## src/rtl/synapse_mac.sv

```systemverilog
// synapse_mac: time-multiplexed NC-neuron multiply-accumulate over an NP-element input vector.
// One input element per cycle, all accumulators updated in parallel, valid/ready on both sides.
module synapse_mac #(
    parameter int NP = 4,
    parameter int NC = 4,
    parameter int WD = 4,
    localparam int SW = $clog2(NP) + 1 + WD,
    localparam int AW = $clog2(NP * NC)
) (
    input  logic              iCLK,
    input  logic              iRST,
    input  logic              iValid_AS,
    output logic              oReady_AS,
    input  logic [NP*WD-1:0]  iData_AS,
    output logic              oValid_BS,
    input  logic              iReady_BS,
    output logic [NC*SW-1:0]  oData_BS,
    input  logic              iWe,
    input  logic [AW-1:0]     iWaddr,
    input  logic [WD-1:0]     iWdata
);
    localparam int FRAC = WD - 1;
    localparam int KW = (NP > 1) ? $clog2(NP) : 1;

    typedef enum logic [1:0] {IDLE, ACC, DONE} state_t;

    state_t                state, state_nxt;
    logic signed [WD-1:0]  x [NP];
    logic signed [WD-1:0]  w [NP*NC];
    logic signed [SW-1:0]  acc [NC];
    logic signed [SW-1:0]  acc_nxt [NC];
    logic signed [2*WD-1:0] prod [NC];
    logic [KW-1:0]         k;
    logic [NC*SW-1:0]      sums;
    logic                  accept, last;

    assign oReady_AS = (state == IDLE) || (state == DONE && iReady_BS);
    assign oValid_BS = state == DONE;
    assign oData_BS  = sums;
    assign accept    = iValid_AS && oReady_AS;
    assign last      = k == KW'(NP - 1);

    always_comb begin
        state_nxt = state;
        case (state)
            IDLE:    state_nxt = iValid_AS ? ACC : IDLE;
            ACC:     state_nxt = last ? DONE : ACC;
            DONE:    state_nxt = iReady_BS ? (iValid_AS ? ACC : IDLE) : DONE;
            default: state_nxt = IDLE;
        endcase
    end

    // The shifted product keeps the top WD+1 bits of the full product: floor toward -inf.
    always_comb begin
        for (int c = 0; c < NC; c++) begin
            prod[c]    = (2*WD)'(x[k]) * (2*WD)'(w[c*NP + int'(k)]);
            acc_nxt[c] = acc[c] + SW'($signed(prod[c][2*WD-1:FRAC]));
        end
    end

    always_ff @(posedge iCLK) begin
        if (iRST) begin
            state <= IDLE;
            k     <= '0;
            sums  <= '0;
            for (int p = 0; p < NP; p++) x[p] <= '0;
            for (int c = 0; c < NC; c++) acc[c] <= '0;
            for (int a = 0; a < NP*NC; a++) w[a] <= '0;
        end else begin
            state <= state_nxt;
            if (accept) begin
                for (int p = 0; p < NP; p++) x[p] <= iData_AS[p*WD +: WD];
                for (int c = 0; c < NC; c++) acc[c] <= '0;
                k <= '0;
            end else if (state == ACC) begin
                for (int c = 0; c < NC; c++) acc[c] <= acc_nxt[c];
                k <= k + KW'(1);
                if (last)
                    for (int c = 0; c < NC; c++) sums[c*SW +: SW] <= acc_nxt[c];
            end
            if (iWe && int'(iWaddr) < NP*NC)
                w[iWaddr] <= iWdata;
        end
    end
endmodule

```

## config.mk

```make
export PLATFORM = ihp-sg13g2
export DESIGN_NAME = synapse_mac
export DESIGN_NICKNAME = d
export VERILOG_FILES = /design/src/rtl/synapse_mac.sv
export SDC_FILE = /design/constraint.sdc
export NUM_CORES = 1
export LEC_CHECK = 0
export BUFFER_PORTS_ARGS = -buffer_cell sg13g2_buf_2
export CORE_UTILIZATION = 69
export CTS_BUF_LIST = sg13g2_buf_2
export DETAILED_ROUTE_END_ITERATION = 12
export PLACE_DENSITY = 0.9
export SYNTH_ARGS = -nofsm -noshare
export SYNTH_HDL_FRONTEND = slang
export SYNTH_SLANG_ARGS = --single-unit
```

## constraint.sdc

```tcl
create_clock -name iCLK -period 7.6 [get_ports iCLK]
set_clock_uncertainty 0.1 [all_clocks]
set_input_delay 0 -clock iCLK [delete_from_list [all_inputs] [get_ports iCLK]]
set_output_delay 0 -clock iCLK [all_outputs]
set_load 0.05 [all_outputs]
```

Word-level counts from Yosys, hierarchy flattened. Memory sizes are Yosys's and may differ from the RTL's. A register that Yosys moved wholly into a read port is not among the register bits. Index checks and enable logic that the tools add are counted. Widths: inputs -> output; s select.

Output and inout bits: 30. ROM bits: 0. Bits in latches: 0. Flip-flop bits (word level): 32. Memory bits (writable): 108. Input bits: 29. Memories kept: 3.

Multiply operators: 4. Multiplexer cells: 35. Order comparisons: 0. Eq/ne operators: 3. Reduce and logical (&&, ||, !) cells: 7. Div/mod/pow operators: 0. Bitwise operators: 13. Add/subtract/negate cells: 8. Shift-type cells: 0.

Memories: w (depth 16, width 4, rd ports 4, clocked after memory_dff 1, wr ports 16, RTL line 29) `logic signed [WD-1:0] w [NP*NC];`; acc (depth 4, width 7, rd ports 4, clocked after memory_dff 0, wr ports 4, RTL line 30) `logic signed [SW-1:0] acc [NC];`; x (depth 4, width 4, rd ports 1, clocked after memory_dff 1, wr ports 4, RTL line 28) `logic signed [WD-1:0] x [NP];`.

Operators with widths (number): $mux 7 (8); $mul 4x4->8 (4); $mux 4 (8); $add 7x5->7 (4); $mux 1 (14); $or 1x1->1 (12); $add 4x2->4 const A (2); $mux 2 (4); $pmux 2 s3 (1); $add 3x2->4 const A (1); $eq 2x2->1 const B (2); $reduce_or 4->1 (1); $reduce_and 3->1 (1); $add 2x1->2 const B (1); $eq 2x1->1 const B (1); $logic_and 1x1->1 (2); $logic_not 2->1 (1); $reduce_or 2->1 (1); $logic_or 1x1->1 (1); $not 1->1 (1).

Longest topological paths before layout.
Word-level depth: 9. Depth in mapped cells: 20. Gate-level depth less buffers: 13.

Worst setup path after synthesis. No wires, ideal clock.

Kind: reg2reg. From: register (tool-made name). To: memory acc[1][6] (netlist name). Stages on the path, launching flop included: 18. Data required time: 7.373 ns. Setup slack: 4.900 ns. Arrival time: 2.472 ns. Library setup time: 0.127 ns. Period minus slack after synthesis: 2.700 ns. Cell sequence: dfrbpq_1 > buf_16 > mux4_1 > buf_8 > nand2b_1 > xnor2_1 > xnor2_1 > xnor2_1 > or4_1 > a22oi_1 > or4_1 > buf_4 > a221oi_1 > or3_2 > buf_8 > nand3_1 > a21o_1 > a22oi_1.

RTL lines (RTL line): to (decl) (30).

==> results.txt <==
total CTS buffers - 49
crit share post-route - 0.503
sequential cell area fraction in the yosys report - 0.336
fraction of layout cells with a size suffix above 1 - 0.0780
vias per cell - 6.62
Clock Latency Late Sink - 0.46 ns
fin cells - 1795
Avg Synthesized Cell Area - 13.8 um2
DRC - 0
Initial Util - 0.704
GRT Total Usage - 0.136
post-synth top area share - 0.336
First-pass DRT Iterations - 5
dpl cells - 1667
max-fanout violation count - 1
Metal3 routed WL - 16.5 mm
Routed WL - 44.9 mm
H-tree depth - 5
Final HPWL DP - 31.2 mm
endpoints failing setup - 0
top post-synthesis cells by area - dfrbpq_1 34%, nand2_1 9.9%, o21ai_1 6.4%
Die Width - 208 um
Wirelength per Cell - 25.0 um
status - finished, violations left
Clock Path Buffers - 3
ANT nets after route - 0
Ant. Diodes - 0
VDD IR max - 2.71 mV
Metal2 Routed Length - 23.0 mm
port bufs - 58
core box area - 29400 um2
via count - 11883
fmax - 0.262 GHz
die area - 43300 um2
failing checks - fanout limit
fin crit period - 3.82 ns
first-pass GRT wire length - 69.8 mm
Final Power - 1.53 mW
Leak Pwr - 519 nW
actual slew at the worst max-slew pin - 0.573 ns
Distinct cells, synth - 43
Worst slew margin - 0.771
Area Overhead vs Synth - 11.6%
CP Max Fanout - 8
Yosys top cell by area - dfrbpq_1
Hold Fails Final Rpt - 0
RSZ-0062 raised after global routing - false
grt ovf - 0
largest net degree at the start of global routing - 17
antenna violations before repair - 0
die height - 208 um
Crit Path Class - reg2reg
DRT iter0 DRCs - 1180
clk sinks - 142
I/O pin count - 59
pwr/cell area - 66.2 nW/um2
TritonCTS clock tree - done
Setup Fix Bufs, Post-CTS - 0
routability congestion estimate - 0.504
Startpoint Class - register
n_taps - 0
Worst setup EP type - register
Yosys reg bits - 142
area of the mapped netlist - 20700 um2
HP Class - in2reg
utilization after layout - 0.786
setup_tns - 0 ns
Synth Warn # - 1
Metal4 WL post-DR - 5.27 mm
Primary FF master, synth - dfrbpq_1
final count of pins violating max slew - 0
critical path data arrival time - 4.05 ns
Worst Path Required - 7.83 ns
Resized cells post-CTS - 0
Mapped Cells - 1498
vias in the first global route - 10847
Reg clk slew, reported paths - 0.08 ns
max-cap violations - 0
clock root buffer - buf_2
fin nets - 1812
Cell Rows - 45
==> layout by cell type (no fill, tap or decap), drive strengths merged, types with 16 or more instances in the layout <==
| cell | synthesis | final |
|---|---|---|
| a21o | 36 | 36 |
| a21oi | 85 | 85 |
| a221oi | 29 | 29 |
| a22oi | 34 | 34 |
| and2 | 47 | 47 |
| buf | 137 | 214 |
| dfrbpq | 142 | 142 |
| dlygate4sd3 | 0 | 65 |
| inv | 38 | 52 |
| mux4 | 20 | 20 |
| nand2 | 292 | 292 |
| nand2b | 24 | 24 |
| nand3 | 56 | 56 |
| nand4 | 32 | 32 |
| nor2 | 105 | 105 |
| nor2b | 35 | 35 |
| nor3 | 49 | 49 |
| nor4 | 19 | 19 |
| o21ai | 147 | 147 |
| or3 | 17 | 17 |
| tiehi | 1 | 142 |
| xnor2 | 66 | 66 |
| xor2 | 16 | 16 |
==> synthesized netlist by cell type (36+ instances only) <==
| cell type | instances |
|---|---|
| nand2_1 | 283 |
| nor3_1 | 46 |
| dfrbpq_1 | 142 |
| o21ai_1 | 147 |
| inv_1 | 37 |
| nor2_1 | 101 |
| buf_1 | 81 |
| a21oi_1 | 78 |
| xnor2_1 | 66 |
| nand3_1 | 56 |
| a21o_1 | 36 |
| and2_1 | 46 |
==> report_power, final <==
part | switching [mW] | internal, mW
sequential | 0.0101 | 1.02
combinational | 0.0907 | 0.0669
clock | 0.207 | 0.133
total | 0.308 | 1.22
==> worst paths after layout <==
| path | startpoint | cells past startpoint | to | slack, ns |
|---|---|---|---|---|
| setup reg to reg | register | 17 | acc[2][6] | 3.78 |
| hold / removal | iWdata[0] | 4 | w[5][0] | 0.05 |
| hold reg to reg | oData_BS[16] | 2 | oData_BS[16] | 0.20 |
| setup / recovery | register | 17 | acc[2][6] | 3.78 |
==> flip-flops by register name, indices dropped and copies added, names as in the netlist, named ones only <==
signal	count
w	64
state	2
x	16
k	2
oData_BS	28
acc	28
==> timing repair <==
action	4_1_cts	5_1_grt
setup endpoints to repair	0	0
hold buffers	58	7
endpoints found under the hold margin	100	10
==> layer usage <==
layer | global-route usage | part of all wire | up-vias
Metal1 | - | - | 5737
Metal2 | 0.367 | 0.51 | 5358
Metal3 | 0.175 | 0.37 | 752
Metal4 | 0.0228 | 0.12 | 36
Metal5 | 0 | 0.0030 | -
==> through the flow <==
step / instance area [um2] / hold WS, ns / setup slack, ns
2_1_floorplan: 21700 / 0.00576 / 4.90
3_3_place_gp: 21500 / 0.0724 / 4.07
3_5_place_dp: 21500 / 0.0794 / 3.92
4_1_cts: 23000 / 0.000531 / 3.91
5_1_grt: 23100 / 0.0177 / 3.58
6_report: 23100 / 0.0549 / 3.78
==> critical path: stages (launching register included) <==
cell and delay (ns):
dfrbpq_1 0.49, mux4_1 0.35, buf_1 0.19, buf_1 0.23, buf_1 0.21, nand2b_1 0.16, a21oi_1 0.09, a221oi_1 0.19
or4_1 0.16, nand4_1 0.20, xnor2_1 0.18, o21ai_1 0.19, buf_1 0.15, a22oi_1 0.16, and4_1 0.27, nand2_2 0.10
a21oi_1 0.11, mux2_1 0.18
==> logic make-up after synthesis <==
| logic type | after synthesis | synth area share |
|---|---|---|
| other cells | 1 | 0.000351 |
| buf+inv | 175 | 0.0832 |
| mux | 34 | 0.0492 |
| simple gates | 733 | 0.310 |
| flops | 142 | 0.336 |
| xor+xnor | 82 | 0.0575 |
| compound gates | 331 | 0.164 |
==> layout make-up <==
cell class                 count  area, um2
clock buffer                  49        445
clock inverter                14       76.2
fill                        1255       6300
inverter                      38        212
multi-input combinational   1180      12000
sequential                   142       6960
tie                          142       1030
timing repair buffer         230       2360
Note: power is estimated with default switching activity, not from simulation.
